$ cat src/rtl/ula_pkg.sv
// ula_pkg: shared constants for the pipelined ULA (control-word bit positions, ALU function codes).
// Latency: n/a (package only).
// Backpressure: n/a (package only).
package ula_pkg;

    // Bit positions inside the 8-bit MIC-1 control word
    localparam int SEL_SLL8 = 7;
    localparam int SEL_SRA1 = 6;
    localparam int SEL_F0   = 5;
    localparam int SEL_F1   = 4;
    localparam int SEL_ENA  = 3;
    localparam int SEL_ENB  = 2;
    localparam int SEL_INVA = 1;
    localparam int SEL_INC  = 0;

    // ALU function codes, formed as {F0, F1}
    localparam logic [1:0] F_AND  = 2'b00;
    localparam logic [1:0] F_OR   = 2'b01;
    localparam logic [1:0] F_NOTB = 2'b10;
    localparam logic [1:0] F_ADD  = 2'b11;

    // Extract the function code from a control word
    function automatic logic [1:0] f_code(input logic [7:0] sel);
        return {sel[SEL_F0], sel[SEL_F1]};
    endfunction

endpackage

$ cat src/rtl/ula_core.sv
// ula_core: combinational MIC-1 ALU (operand gating, AND/OR/NOTB/ADD, N/Z/C/V flags).
// Latency: 0 cycles, purely combinational.
// Backpressure: none; the enclosing pipeline decides when results are captured.
module ula_core
    import ula_pkg::*;
#(
    parameter int WIDTH = 32
) (
    input  logic [WIDTH-1:0] A,
    input  logic [WIDTH-1:0] B,
    input  logic [7:0]       select,
    output logic [WIDTH-1:0] result,
    output logic             N,
    output logic             Z,
    output logic             C,
    output logic             V
);

    logic [WIDTH-1:0] w_a;
    logic [WIDTH-1:0] w_b;
    logic [WIDTH:0]   w_sum;

    // Operand gating and the one-bit-wider adder shared by the ADD function
    always_comb begin
        w_a = select[SEL_ENA] ? A : '0;
        if (select[SEL_INVA]) begin
            w_a = ~w_a;
        end
        w_b   = select[SEL_ENB] ? B : '0;
        w_sum = {1'b0, w_a} + {1'b0, w_b} + {{WIDTH{1'b0}}, select[SEL_INC]};
    end

    // Function select; carry/overflow only meaningful for ADD, forced to 0 otherwise
    always_comb begin
        result = '0;
        C      = 1'b0;
        V      = 1'b0;
        case (f_code(select))
            F_AND:   result = w_a & w_b;
            F_OR:    result = w_a | w_b;
            F_NOTB:  result = ~w_b;
            F_ADD: begin
                result = w_sum[WIDTH-1:0];
                C      = w_sum[WIDTH];
                V      = (w_a[WIDTH-1] == w_b[WIDTH-1]) && (w_sum[WIDTH-1] != w_a[WIDTH-1]);
            end
            default: result = '0;
        endcase
    end

    // Jump flags look at the ALU result before the shifter
    assign N = result[WIDTH-1];
    assign Z = (result == '0);

endmodule

$ cat src/rtl/ula_pipe.sv
// ula_pipe: two-stage pipelined MIC-1 ULA; stage 1 registers the ALU, stage 2 registers the shifter.
// Latency: 2 cycles from accept to result; throughput 1 op/clock with out_ready high.
// Backpressure: holds up to 2 ops when stalled; in_ready is combinational from out_ready and the valid bits.
module ula_pipe
    import ula_pkg::*;
#(
    parameter int WIDTH   = 32,
    parameter int SLL_AMT = 8
) (
    input  logic             clk,
    input  logic             rst_n,
    input  logic [WIDTH-1:0] A,
    input  logic [WIDTH-1:0] B,
    input  logic [7:0]       select,
    input  logic             in_valid,
    output logic             in_ready,
    output logic [WIDTH-1:0] out,
    output logic             N,
    output logic             Z,
    output logic             C,
    output logic             V,
    output logic             out_valid,
    input  logic             out_ready
);

    logic [WIDTH-1:0] w_res;
    logic             w_n;
    logic             w_z;
    logic             w_c;
    logic             w_v;
    logic             w_s1_load;
    logic             w_s2_load;
    logic [WIDTH-1:0] w_shifted;

    logic [WIDTH-1:0] r_s1_res;
    logic             r_s1_n;
    logic             r_s1_z;
    logic             r_s1_c;
    logic             r_s1_v;
    logic             r_s1_sll;
    logic             r_s1_sra;
    logic             r_s1_vld;

    logic [WIDTH-1:0] r_s2_out;
    logic             r_s2_n;
    logic             r_s2_z;
    logic             r_s2_c;
    logic             r_s2_v;
    logic             r_s2_vld;

    ula_core #(
        .WIDTH (WIDTH)
    ) u_core (
        .A      (A),
        .B      (B),
        .select (select),
        .result (w_res),
        .N      (w_n),
        .Z      (w_z),
        .C      (w_c),
        .V      (w_v)
    );

    // A stage advances when it is empty or the stage downstream is advancing
    assign w_s2_load = !r_s2_vld || out_ready;
    assign w_s1_load = !r_s1_vld || w_s2_load;
    assign in_ready  = w_s1_load;

    // Shifter: left shift has priority over the arithmetic right shift
    always_comb begin
        w_shifted = r_s1_res;
        if (r_s1_sll) begin
            w_shifted = r_s1_res << SLL_AMT;
        end else if (r_s1_sra) begin
            w_shifted = {r_s1_res[WIDTH-1], r_s1_res[WIDTH-1:1]};
        end
    end

    // Stage 1: capture ALU result, flags and shift controls on accept
    always_ff @(posedge clk or negedge rst_n) begin
        if (!rst_n) begin
            r_s1_vld <= 1'b0;
            r_s1_res <= '0;
            r_s1_n   <= 1'b0;
            r_s1_z   <= 1'b0;
            r_s1_c   <= 1'b0;
            r_s1_v   <= 1'b0;
            r_s1_sll <= 1'b0;
            r_s1_sra <= 1'b0;
        end else if (w_s1_load) begin
            r_s1_vld <= in_valid;
            if (in_valid) begin
                r_s1_res <= w_res;
                r_s1_n   <= w_n;
                r_s1_z   <= w_z;
                r_s1_c   <= w_c;
                r_s1_v   <= w_v;
                r_s1_sll <= select[SEL_SLL8];
                r_s1_sra <= select[SEL_SRA1];
            end
        end
    end

    // Stage 2: capture shifted result; holds while stalled so outputs stay stable
    always_ff @(posedge clk or negedge rst_n) begin
        if (!rst_n) begin
            r_s2_vld <= 1'b0;
            r_s2_out <= '0;
            r_s2_n   <= 1'b0;
            r_s2_z   <= 1'b0;
            r_s2_c   <= 1'b0;
            r_s2_v   <= 1'b0;
        end else if (w_s2_load) begin
            r_s2_vld <= r_s1_vld;
            if (r_s1_vld) begin
                r_s2_out <= w_shifted;
                r_s2_n   <= r_s1_n;
                r_s2_z   <= r_s1_z;
                r_s2_c   <= r_s1_c;
                r_s2_v   <= r_s1_v;
            end
        end
    end

    assign out       = r_s2_out;
    assign N         = r_s2_n;
    assign Z         = r_s2_z;
    assign C         = r_s2_c;
    assign V         = r_s2_v;
    assign out_valid = r_s2_vld;

endmodule

$ cat config.mk
export PLATFORM = ihp-sg13g2
export DESIGN_NAME = ula_pipe
export DESIGN_NICKNAME = d
export VERILOG_FILES = /design/src/rtl/ula_pkg.sv /design/src/rtl/ula_core.sv /design/src/rtl/ula_pipe.sv
export SDC_FILE = /design/constraint.sdc
export NUM_CORES = 1
export LEC_CHECK = 0
export BUFFER_PORTS_ARGS = -buffer_cell sg13g2_buf_2
export CAP_MARGIN = 20
export CORE_AREA = 18 18 237 185
export DETAILED_ROUTE_END_ITERATION = 10
export DIE_AREA = 0 0 255 203
export GPL_ROUTABILITY_DRIVEN = 0
export PLACE_DENSITY = 0.75
export SETUP_SLACK_MARGIN = 0.5
export SLEW_MARGIN = 20
export SYNTH_ARGS = -nofsm -noshare
export SYNTH_HDL_FRONTEND = slang
export SYNTH_SLANG_ARGS = --single-unit
$ cat constraint.sdc
create_clock -name clk -period 8.8 [get_ports clk]
set_clock_uncertainty 0.2 [all_clocks]
set_input_delay 0.44 -clock clk [delete_from_list [all_inputs] [get_ports clk]]
set_output_delay 0.44 -clock clk [all_outputs]
set_load 0.03 [all_outputs]
== After elaboration in Yosys (flattened, before gate mapping) ==
Index checks and enable logic that the tools add are counted.

* Word-level logic and storage cells: 42
* Flip-flop bits (word level): 76
* Output and inout port bits: 38

* Add/subtract/negate cells: 2
* Equality and inequality tests: 5
* Mux-type cells: 8
* Reductions and logical operators: 9
* Bitwise gates (word level): 4

{| class="wikitable"
|+ Operators by type and width
! kind !! count
|-
| 2-to-1 mux 32 bit || 4
|-
| case mux 32 bit (4 select lines) || 1
|-
| inverter 32 bit || 2
|-
| adder 32 x 32 -> 33 bit || 1
|-
| adder 33 x 1 -> 33 bit || 1
|-
| AND 32 bit || 1
|-
| zero test 32 bit || 1
|-
| OR 32 bit || 1
|-
| 2-to-1 mux 31 bit || 1
|-
| equality test 2 bit, second input constant || 2
|-
| AND reduction 2 bit || 2
|-
| equality test 2 x 1 -> 1 bit, second input constant || 1
|-
| zero test 1 bit || 2
|-
| zero test 2 bit || 1
|-
| logical OR 1 bit || 2
|-
| 2-to-1 mux 1 bit || 2
|-
| equality test 1 bit || 1
|-
| logical AND 1 bit || 1
|-
| inequality test 1 bit || 1
|}

== Logic depth before layout (Yosys ltp) ==
Gate-level depths: netlist of run 1.

* Depth in word-level cells: 8
* Depth in mapped cells: 25
* Mapped depth without buffers: 17

== Cells and area by module ==
Synthesis of run 1 repeated with hierarchy kept, for this count alone.

* Cell total of the unflattened synthesis: 1295
* Area, all modules: 16743.5 um2

{| class="wikitable"
|+ By module, submodules not included
! module !! seq. area each (um2) !! instances !! area an instance (um2) !! cells each
|-
| ula_core || 0.0 || 1 || 10266.1 || 1051
|-
| ula_pipe || 3723.1 || 1 || 6477.4 || 244
|}

== Least setup slack after synthesis of run 1 ==
Ideal clock, no wire load.

* Path kind: input port to flip-flop
* Start point: input select[3]
* End point: register r_s1_z
* Arrival time: 3272 ps
* Setup time: 128 ps
* Path slack: 5200 ps
* Buffers on the path: 6
* Stages on the path: 23
* Cell sequence: buf_8 and2_1 buf_8 mux2_1 a221oi_1 buf_2 a21o_1 a21oi_2 a221oi_1 buf_4 o21ai_1 buf_4 a22oi_1 nor4_2 a21o_1 buf_8 and4_1 nand2_2 a221oi_1 a21o_1 nand4_1 or4_1 o21ai_1

* Cells in the longest elaborated chain, start to end: 7
* Elaborated cells between the ends (all ways): 9

{| class="wikitable"
|+ RTL lines
! element !! line !! RTL
|-
| start: declaration || ula_pipe.sv:14 || <nowiki>input logic [7:0] select,</nowiki>
|-
| 2-to-1 mux 32 bit (*) || ula_core.sv:25 || <nowiki>w_a = select[SEL_ENA] ? A : '0;</nowiki>
|-
| inverter 32 bit || ula_core.sv:27 || <nowiki>w_a = ~w_a;</nowiki>
|-
| 2-to-1 mux 32 bit (*) || ula_core.sv:26 || <nowiki>if (select[SEL_INVA]) begin</nowiki>
|-
| adder 32 x 32 -> 33 bit || ula_core.sv:30 || <nowiki>w_sum = {1'b0, w_a} + {1'b0, w_b} + {{WIDTH{1'b0}}, select[SEL_INC]};</nowiki>
|-
| adder 33 x 1 -> 33 bit || ula_core.sv:30 ||
|-
| case mux 32 bit (4 select lines) (*) || ula_core.sv:38 || <nowiki>case (f_code(select))</nowiki>
|-
| zero test 32 bit (*) || ula_core.sv:53 || <nowiki>assign Z = (result == '0);</nowiki>
|-
| end signal: assignment || ula_pipe.sv:95 || <nowiki>r_s1_z <= w_z;</nowiki>
|-
| end: declaration || ula_pipe.sv:37 || <nowiki>logic r_s1_z;</nowiki>
|}

Mark *: on every way between the ends. The rest lies on a longest branch, timed or not.
A chain may end at the register's enable or synchronous reset.

== Final worst setup path of run 1 ==
* Start point: input select[1]
* End point: register r_s1_z

* Cells in the longest elaborated chain, start to end: 5
* Elaborated cells between the ends (all ways): 7

{| class="wikitable"
|+ RTL lines
! element !! line
|-
| 2-to-1 mux 32 bit (*) || ula_core.sv:26
|-
| adder 32 x 32 -> 33 bit || ula_core.sv:30
|-
| adder 33 x 1 -> 33 bit || ula_core.sv:30
|-
| case mux 32 bit (4 select lines) (*) || ula_core.sv:38
|-
| zero test 32 bit (*) || ula_core.sv:53
|}

Marked as above.

==> summary by stage, run 1 <==
CTS
The clock net in this run drives a total of 75 sinks. The post-CTS clock slew at the launch and capture registers of the worst setup and hold paths is 30 ps. Once the clock tree was built, the resizer swapped 0 gates to a different size. The clock latency on the worst-skew pair is 290 ps. The number of setup buffers added after CTS is 0. The CTS buffer count is 17. The longest clock path from root to sink contains 2 buffers.

The number of hold buffers added after CTS was 0. The root buffer cell chosen for the clock tree is buf_8. The CTS tree is built. The H-tree was split into 4 levels.

Final layout
The most common library cell in the layout ignoring fill and taps is nand2_1. Of the cells placed in the final design, the portion with a size suffix greater than 1 is 0.0939. Leaving out fill and tap cells, the most frequent cells in the layout are nand2_1 (195), o21ai_1 (143), a21oi_1 (138). The total number of nets in the final design is 1554. From synthesis to final layout, the design area changed by 10.0%. 0 antenna diodes ended up in the layout. The filler cells instantiated in the layout total 2223.

Timing
The final setup TNS is 0 ps. The total count of hold-check failures in the final report is 0. The max-fanout violation count was 1. The routed design could run at a clock period as short as 4820 ps. Headroom to the max-slew limit came out at 0.841.

The final max-slew violation count is 0. Setup violations remaining at the end of the flow were counted as 0. The ratio of final minimum period to clock period is 0.548. The slew at the pin with the worst max-slew slack is 399 ps. Setup repair after global routing left no endpoint under its margin.

The highest clock rate is 207 MHz.

Synthesis
The mapped netlist covers 15900 um2. The count of synthesis-stage warnings from yosys is 1. The number of register bits inferred by synthesis is 75. Counting every net in the synthesized netlist gives 1414. The number of library cell types mapped by synthesis is 34. The synthesized instance count is 1338.

The sequential share of the synthesized area is 0.231. The post-synthesis average cell area is 11.9 um2.

Global routing
The first-pass GRT wire length is 62400 um. The number of global-route vias before repair is 9755. The initial antenna violation count was 0. The total congestion overflow after global routing is 0.

Entering global routing, the biggest net connects 17 pins. The total global-route track usage is 0.0991.

Routing
The Metal3 wirelength from detailed routing is 18700 um. Dividing the detail-routed via count by the number of cells gives 6.77. The post-detailed-route DRC marker count is 0. The total wire length is 39100 um. The violation count after the first detailed-routing iteration is 735. Detailed routing placed a total of 1660 um of wire on Metal4. The topmost layer with routed signal wires is Metal5. The wire length the detailed router placed on Metal2 is 18700 um. The first TritonRoute pass finished after 5 iterations. The residual antenna-violating net count after detailed routing is 0. The wire length per cell after detailed routing is 26.4 um. The routed layout has 10000 vias.

Critical path
Data arrives at the worst endpoint at 4790 ps. Counting stages on the worst path, the most repeated cell is buf_1. In this design, the stage delay of the slowest critical-path cell is 380 ps. STA classifies the critical path startpoint as an input port. The setup path with the least slack is of type in2reg. The signal on the critical path passes through buf_2 -> buf_1 -> buf_1 -> buf_1 -> buf_1 -> buf_1 -> buf_1 -> xnor2_1 -> xnor2_1 -> nor4_1 -> nand3_1 -> or2_1 -> o21ai_1 -> a22oi_1 -> nor4_2 -> a21o_1 -> and4_1 -> nand2_2 -> a221oi_1 -> a21o_1 -> nand4_1 -> or4_1 -> o21ai_1.

For flop-to-flop paths, the worst setup slack is 6550 ps. The worst register-to-register path begins at r_s1_vld$_DFFE_PN0P_. The largest driver fanout on the critical path is 8. The worst-case reg-to-reg path depth is 12. The critical path's slowest cell is nor4_2. STA puts the critical path data required time at 8770 ps. The worst register-to-register path ends at r_s1_z$_DFFE_PN0P_. The worst setup path is captured at a register.

Power
The power per cell area is 80.9 nW/um2. The leakage power figure is 1200 nW. Across the VDD grid, the largest voltage drop is 1.70 mV.

The design draws 0.00142 W.

Placement
Summed over all nets, the half-perimeter wirelength after detailed placement is 32400 um. The number of buffer cells added on primary ports is 113.

Floorplanning
The total core area is 35500 um2. In this run the count of I/O pins placed on the die edge is 114. The starting utilization of the core area is 0.448. The vertical extent of the die is 203 um. The placement row count is 43. In this run the horizontal extent of the chip is 255 um. The design received a total of 0 well taps at floorplan. The full die area is 51800 um2.

Run
The max-capacitance violation count is 0.

Worst hold path
The number of cells on the worst hold path is 2. The worst-case hold path end point is out[8]$_DFFE_PN0P_. The class of the most critical hold timing path is reg2reg. The start point of the worst min-delay path is out[8]$_DFFE_PN0P_.

Run status
The run finished, with violations left. The checks that failed: max-fanout violations.
==> final cells by class <==
cell class              instances  area (um2)  share of cell area
clock inverters                 5        27.2             0.00155
multi-input cells            1110       10900               0.623
flip-flops and latches         75        3670               0.210
inverters                      29         163             0.00933
repair buffers                245        1980               0.113
clock buffers                  17         749              0.0428
==> worst max-delay path: cells and delay by family <==
kind                   cells  cell delay [ps]
buffers and inverters      7             1320
AND/OR/NAND/NOR            8             1500
AO/OA/AOI/OAI              6             1260
XOR/XNOR                   2              270
==> metal layers <==
metal	vias to the layer above	track usage
Metal3	344	0.169
Metal4	8	0.000751
Metal2	4633	0.232
Metal5	-	0
Metal1	5038	-
==> cells in the mapped netlist <==
| cell | number | area [um2] |
|---|---|---|
| and4_1 | 10 | 145 |
| buf_16 | 3 | 136 |
| xor2_1 | 3 | 43.5 |
| dfrbpq_1 | 75 | 3670 |
| inv_4 | 1 | 10.9 |
| a22oi_1 | 30 | 325 |
| a21oi_1 | 138 | 1250 |
| a21oi_2 | 4 | 58.1 |
| nand2_2 | 2 | 21.8 |
| nand2_1 | 195 | 1420 |
| buf_2 | 11 | 99.8 |
| nor2_1 | 104 | 755 |
| a21o_1 | 38 | 483 |
| or2_1 | 12 | 109 |
| nor4_1 | 13 | 142 |
| buf_8 | 6 | 142 |
| mux2_1 | 30 | 544 |
| nand3b_1 | 6 | 76.2 |
| nand3_1 | 64 | 581 |
| nand4_1 | 39 | 425 |
| nor2b_1 | 31 | 281 |
| buf_4 | 5 | 72.6 |
| nor3_1 | 31 | 281 |
| nor4_2 | 2 | 43.5 |
| o21ai_1 | 143 | 1300 |
| inv_1 | 28 | 152 |
| or3_1 | 6 | 76.2 |
| and2_1 | 33 | 299 |
| or4_1 | 4 | 58.1 |
| and3_1 | 13 | 165 |
| buf_1 | 99 | 719 |
| xnor2_1 | 68 | 987 |
| a221oi_1 | 41 | 595 |
| nand2b_1 | 50 | 454 |
==> stage by stage <==
| stage | worst slack, ps | area (um2) | util | hold WS (ps) | std cells |
|---|---|---|---|---|---|
| floorplan | 5200 | 15900 | - | 61.9 | 1338 |
| global placement | 4040 | 16700 | 0.471 | 72.3 | 1459 |
| detailed placement | 3810 | 16700 | 0.471 | 76.5 | 1459 |
| CTS | 4100 | 17500 | 0.493 | 84.1 | 1481 |
| global route | 3650 | 17500 | 0.493 | 100 | 1481 |
| finish | 3980 | 17500 | 0.493 | 79.9 | 1481 |
==> how the worst max path moves through the flow <==
stage	from	end	slack [ps]	cells past startpoint
2_1_floorplan	select[3]	r_s1_z$_DFFE_PN0P_	5200	23
3_3_place_gp	select[1]	r_s1_z$_DFFE_PN0P_	4040	24
3_5_place_dp	select[1]	r_s1_z$_DFFE_PN0P_	3810	23
4_1_cts	select[1]	r_s1_z$_DFFE_PN0P_	4100	23
5_1_grt	select[1]	r_s1_z$_DFFE_PN0P_	3650	24
6_report	select[1]	r_s1_z$_DFFE_PN0P_	3980	23
==> logic make-up (layout without fill, tap and decap cells) <==
group / count (synthesis) / count (layout) / share of synthesized area
compound gates: 394 / 394 / 0.252
xor+xnor: 71 / 71 / 0.0647
buf+inv: 153 / 296 / 0.0837
flops: 75 / 75 / 0.231
mux: 30 / 30 / 0.0342
simple gates: 615 / 615 / 0.335
==> power breakdown <==
part / switching, W / internal, W
clock: 0.000110 / 0.000273
sequential: 0.0000388 / 0.000562
combinational: 0.000268 / 0.000163
==> flip-flops by register name, summed over array words and instances (netlist names) <==
signal / count
C: 1
N: 1
V: 1
Z: 1
out: 32
out_valid: 1
r_s1_c: 1
r_s1_res: 32
r_s1_sll: 1
r_s1_sra: 1
r_s1_v: 1
r_s1_vld: 1
r_s1_z: 1
Note: power is estimated with default switching activity, not from simulation.
==> run 2: changes to the inputs <==
Settings changed: PLACE_DENSITY 0.75 to 0.78.
Clock period 8.8 ns to 4.2 ns, I/O delays scaled along.
==> summary by stage, run 2 (synthesized netlist as in run 1, its figures left out) <==
Floorplanning
The die is 255 um wide. The total area inside the core boundary comes to 35500 um2. After floorplanning, the core was divided into 43 placement rows.

Tap insertion was completed with 0 tapcells. Pin placement for this block handled 114 I/O pins. The vertical extent of the die is 203 um. The starting utilization of the core area is 0.448. The floorplan step defined a die boundary enclosing 51800 um2.

Placement
The number of buffer cells added on primary ports is 113. The number of placed instances, taps included is 1463. The detailed-placement wirelength estimate is 32400 um. The standard cell area after detailed placement is 16800 um2.

Global routing
The first-pass GRT wire length is 62900 um. The total global-route track usage is 0.0991. The initial antenna violation count is 0. The maximum number of pins on one net before global-route repair is 17. The total congestion overflow after global routing is 0.

The number of global-route vias before repair was 9720.

Power
Dividing total power by cell area gives a power density of 167 nW/um2. The post-layout total power is 0.00299 W. In this run the static leakage power is 1170 nW.

IR analysis of the VDD net gives a maximum drop of 6.72 mV.

CTS
The total number of clock tree sinks is 75. The H-tree depth is 4. TritonCTS built the clock tree. The number of clock buffers added by TritonCTS is 17.

The post-CTS clock slew at the launch and capture registers of the worst setup and hold paths is 30 ps. The clock latency on the worst-skew pair is 290 ps. The longest clock path from root to sink contains 2 buffers. The cell at the root of the clock tree is buf_8.

Routing
The final layout contains routed wiring with a total length of 39900 um. Once detail routing completed, the nets flagged for antenna violations numbered 0. The total number of vias is 10100. The number of detailed-route iterations in the first pass is 5. In the routed layout, each cell is associated on average with a via count of 6.66. The violation count after the first detailed-routing iteration is 813. Dividing the detail-routed wire length by the instance count gives 26.2 um.

In the routed design, unresolved DRC markers number 0.

Final layout
The area growth from synthesis to layout is 12.9%. Leaving out fill and tap cells, the most frequent cells in the layout are nand2_1 (193), buf_1 (151), o21ai_1 (143). The share of cells above drive strength 1 is 0.108. The most common library cell in the layout ignoring fill and taps is nand2_1. Once layout is done, the placed cells without fillers occupy 18000 um2.

The number of diodes added for antenna fixing is 0. Measured on the finished design, the core utilization comes to 0.506. The non-filler instance count after layout is 1523. The total number of nets in the final design is 1596.

Timing
The worst path needs 3530 ps of the cycle, external delays included. The highest clock rate is 283 MHz. The slew at the pin with the worst max-slew slack is 428 ps. The total count of hold-check failures in the final report was 0. In the finished design, the share of the clock period the worst path needs comes to 0.841. The worst slew margin relative to its limit is 0.829. Setup repair after global routing left no endpoint under its margin.

The max-fanout violation count is 1. The count of final setup violators is 0. The final setup TNS is 0 ps. The final max-slew violation count is 0.

Critical path
Along the worst path, the maximum fanout reaches 8. At the worst endpoint, the required time is 4150 ps. The arrival time at the worst endpoint is 3490 ps. The nature of the critical path startpoint is an input port. The critical path capture point type is a register.

The class of the most critical setup path is in2reg.

Run status
The final reports fail on max-fanout violations. The flow ran to the end, but the final reports show violations.

Worst hold path
The class of the most critical hold timing path is reg2reg.

Run
The tool flagged a number of max-cap violations equal to 0.
==> run 2: cell count changes in the layout (fill, tap and decap cells not counted) <==
cell           before  now
dlygate4sd3_1       0    6
buf_1             132  151
a21oi_2             4    6
a21o_2              0    1
buf_4               0    1
a21o_1             38   37
nand2_1           195  193
nor4_2              2    6
nor4_1             13    9
buf_2             113  129
a21oi_1           138  136
nand2_2             2    4
==> run 2: area by class of cell <==
cell class              instances  area [um2]
inverters                      29         163
clock buffers                  17         749
flip-flops and latches         75        3670
clock inverters                 5        27.2
multi-input cells            1110       11000
repair buffers                287        2380
fillers                      2219       17500
==> run 2: routing by layer <==
metal,wire (um),vias to the layer above,GRT usage
Metal3,18600,392,0.165
Metal5,55,-,0
Metal2,19700,4615,0.238
Metal1,-,5125,-
Metal4,1640,8,0.00100
==> run 2: per-stage QoR <==
| step | hold WS [ps] | setup WS (ps) |
|---|---|---|
| final | 81.8 | 669 |
| after detailed placement | 75.9 | 155 |
| after global routing | 96.6 | 452 |
| after global placement | 72.5 | 352 |
| after CTS | 70.0 | 532 |
| after floorplan | 61.9 | 830 |
==> run 2: critical path: stages <==
cell      delay [ps]
buf_2            110
buf_2            150
or2_1            130
mux2_1           110
a221oi_1         280
a21o_1           210
a21oi_2          120
buf_1            110
o21ai_1          170
a21o_1           170
a22oi_1          100
nor3_1           290
a21oi_1           80
nor3_1           280
and4_1           250
nand4_1          150
nor4_2           210
nand2b_1          90
or4_1            160
o21ai_1          100
==> run 2: path summary, 6_finish.rpt <==
kind / slack [ps] / to / from / depth (start not counted)
worst max-delay path: 670 / r_s1_z$_DFFE_PN0P_ / select[1] / 20
worst min-delay path: 80 / out[29]$_DFFE_PN0P_ / out[29]$_DFFE_PN0P_ / 2
worst max register to register: 1730 / r_s1_z$_DFFE_PN0P_ / r_s1_vld$_DFFE_PN0P_ / 12
worst min register to register: 80 / out[29]$_DFFE_PN0P_ / out[29]$_DFFE_PN0P_ / 2
max in group asynchronous: 2520 / r_s1_res[8]$_DFFE_PN0P_ / rst_n / 6
min in group asynchronous: 280 / out[14]$_DFFE_PN0P_ / rst_n / 2
==> run 2: report_power, final <==
part	total, W	switching [W]	internal [W]
combinational	0.000930	0.000573	0.000356
sequential	0.00126	0.0000826	0.00118
clock	0.000804	0.000231	0.000572
==> run 2: timing repair <==
item / in CTS / in global routing
setup endpoints to repair: 1 / 7
hold buffers: 6 / 0
setup buffers: 4 / 28
pin swaps: 1 / 15
resized for setup: 0 / 16
endpoints found under the hold margin: 8 / 0
==> run 3: changes to the inputs <==
Settings changed: ABC_AREA set to 1, CORE_AREA 18 18 237 185 to 18 18 204 161, DIE_AREA 0 0 255 203 to 0 0 222 179, PLACE_DENSITY 0.78 to 0.77.
Clock period 4.2 ns to 3.55 ns, I/O delays scaled along.
==> summary by stage, run 3 <==
Final layout
The total number of nets in the final design is 1303. Once layout is complete, the cells apart from fillers number 1230. Summing all multi-input logic gate instances after layout gives 6740 um2. The number of diodes added for antenna fixing is 0.

In the layout the commonest cells are nand2_1 (198), buf_1 (162), buf_2 (128). The share of cells above drive strength 1 is 0.181. Once layout is done, the placed cells without fillers occupy 14400 um2.

The area growth from synthesis to layout is 25.2%. Counting the fill cells in the layout gives 1567. The area taken by flip-flops and latches is 3670 um2. The most common library cell in the layout ignoring fill and taps is nand2_1.

Routing
The first routing iteration left 581 violations. The total wire length is 27200 um. Once detail routing completed, the nets flagged for antenna violations numbered 0. Across all layers, the routed design uses 7105 vias. The post-detailed-route DRC marker count is 0. The detailed-route vias per instance is 5.78. The first detailed-routing pass ran for 5 iterations. Dividing the detail-routed wire length by the instance count gives 22.1 um.

Power
The power per cell area is 225 nW/um2. Summed over all cells, the static leakage comes to 796 nW. The switching power is 0.000863 W.

Of the total power, registers draw 0.438. Of the total power, combinational logic draws 0.265. Of the total power, the share spent switching nets is 0.267. The part of the power in the clock network is 0.296. The largest voltage drop on the vdd net is 4.15 mV. The internal power consumption is 0.00237 W.

Global routing
Across every metal layer, demand over resource in global routing totals 0.0922. The initial antenna violation count was 0. The first global-routing pass estimated 43500 um of wire.

The maximum number of pins on one net before global-route repair is 17. For this run the aggregate overflow at the end of global routing stands at 0. The number of global-route vias before repair is 6966.

Placement
The number of buffer cells added on primary ports is 113. Summed over all nets, the half-perimeter wirelength after detailed placement is 21000 um. Once placement finished, the instance area stood at 12500 um2. The number of placed instances, taps included is 1105.

CTS
TritonCTS created 17 clock buffers. The CTS tree is built. The clock latency on the worst-skew pair is 290 ps.

Counting along the longest clock path gives a buffer depth of 2. The H-tree depth is 4. The post-CTS clock slew at the launch and capture registers of the worst setup and hold paths is 30 ps. Clock tree synthesis found a total of 75 sinks. The cell at the root of the clock tree is buf_8.

Synthesis
The mapped netlist covers 11500 um2. The post-synthesis cell type with the largest combined area is dfrbpq_1. The synthesized net count is 1035. The number of library cell types mapped by synthesis is 33. The synthesized instance count is 959.

By count the netlist is led by nand2_1 (222), o21ai_1 (115), inv_1 (113), nor2_1 (88), dfrbpq_1 (75). The share of synthesized area in the top cell type comes to 0.320. In this run, synthesis produced a sequential element count of 75.

The sequential share of the synthesized area is 0.320. Ranked by total cell area, the synthesized netlist is headed by dfrbpq_1 (32%), nand2_1 (14%), o21ai_1 (9.1%). A synthesized cell averages 12.0 um2.

For this run, the number of Yosys warnings is 1. The library cell with the highest instance count after synthesis is nand2_1. In the synthesized netlist the dominant register cell turns out to be dfrbpq_1.

Timing
The final setup TNS is 0 ps. The total count of hold-check failures in the final report was 0. The highest clock rate is 300 MHz. Setup violations remaining at the end of the flow were counted as 0. In the finished design, the share of the clock period the worst path needs comes to 0.939. The routed design could run at a clock period as short as 3330 ps. The worst hold margin is 39.7 ps. Setup repair after global routing could not meet its margin everywhere.

The max-fanout violation count is 1. The final max-slew violation count came to 0. For the pin with the worst max-slew slack, the measured transition is 310 ps. Headroom to the max-slew limit came out at 0.876.

Critical path
The largest incremental delay on the critical path is 140 ps. By instance count, the cell type seen most on the critical path is buf_1. The arrival time at the worst endpoint is 3300 ps. The largest individual stage delay along the critical path comes from the cell nor2b_2.

The family with the most delay on the worst path is buffers and inverters. Together, buffers and inverters on the worst path number 25. The worst setup path is launched from an input port.

The largest driver fanout on the critical path is 7. The worst-case reg-to-reg path depth is 28. The critical path capture point type is a register. The critical path crosses 43 cells after its start point. In this run the register-to-register setup slack is 720 ps. The class of the most critical setup path is in2reg. For the worst setup path, the data required time is 3520 ps.

Floorplanning
In this run the horizontal extent of the chip is 222 um. The initial utilization of the core area, before any placement, comes to 0.441. The total number of tap cells is 0.

The total core area is 26000 um2. The vertical extent of the die is 179 um. The full die area is 39700 um2. The placement row count is 37. During I/O placement, the number of pins put on the boundary was 114.

Worst hold path
The class of the most critical hold timing path is in2reg. The number of cells on the worst hold path is 5.

Run
Across the run, the number of max-cap violations was 0.

Run status
The run finished, with violations left. The final reports fail on max-fanout violations.
==> run 3: per-stage QoR <==
| stage | total power, W | setup WS, ps | util |
|---|---|---|---|
| after floorplan | 0.00195 | 346 | - |
| after global placement | 0.00218 | 86.6 | 0.481 |
| after detailed placement | 0.00220 | -58.3 | 0.481 |
| after CTS | 0.00321 | 494 | 0.541 |
| after global routing | 0.00340 | -76.2 | 0.552 |
| final | 0.00323 | 215 | 0.552 |
==> run 3: final timing paths <==
check / startpoint / to
max: select[3] / r_s1_res[11]$_DFFE_PN0P_
min: select[0] / r_s1_res[0]$_DFFE_PN0P_
max reg2reg: out_valid$_DFFE_PN0P_ / r_s1_z$_DFFE_PN0P_
min reg2reg: V$_DFFE_PN0P_ / V$_DFFE_PN0P_
max in group asynchronous: rst_n / N$_DFFE_PN0P_
min in group asynchronous: rst_n / r_s1_res[10]$_DFFE_PN0P_
==> run 3: logic make-up after synthesis <==
family | synth area share
AOI/OAI and AO/OA | 0.206
xor gates and xnor gates | 0.0430
buffers and inverters | 0.108
DFF | 0.320
muxes | 0.0111
and+or+nand+nor | 0.311
==> run 3: routing by layer <==
metal,GRT usage,wire (um),share of wire,vias to the layer above
Metal4,0.00235,1580,0.058,2
Metal2,0.239,14700,0.54,3094
Metal1,-,-,-,3730
Metal5,0,14,0.00051,-
Metal3,0.138,10900,0.40,279
==> run 3: area by class of cell <==
class | count | share of cell area
clock buffers | 17 | 0.0522
clock inverters | 5 | 0.00190
inverters | 115 | 0.0446
flip-flops and latches | 75 | 0.256
multi-input cells | 719 | 0.470
repair buffers | 299 | 0.175
==> run 3: worst reg2reg max path, delay by kind of cell (launching register included) <==
kind | cells | stage delay, ps
compound gates | 1 | 190
flops | 1 | 170
simple gates | 27 | 2180
==> run 3: power by group through the flow <==
stage                     Combinational, W  Clock, W  Sequential, W
final                             0.000859  0.000958        0.00142
after global routing              0.000955   0.00101        0.00143
after CTS                         0.000824  0.000971        0.00142
after detailed placement          0.000770         0        0.00143
after global placement            0.000757         0        0.00142
after floorplan                   0.000446         0        0.00150
==> run 3: what timing repair did <==
item,4_1_cts,5_1_grt
hold endpoints to repair,7,0
hold buffers,6,0
pin swaps,9,8
setup buffers,82,15
setup endpoints to repair,8,17
resized for setup,14,50
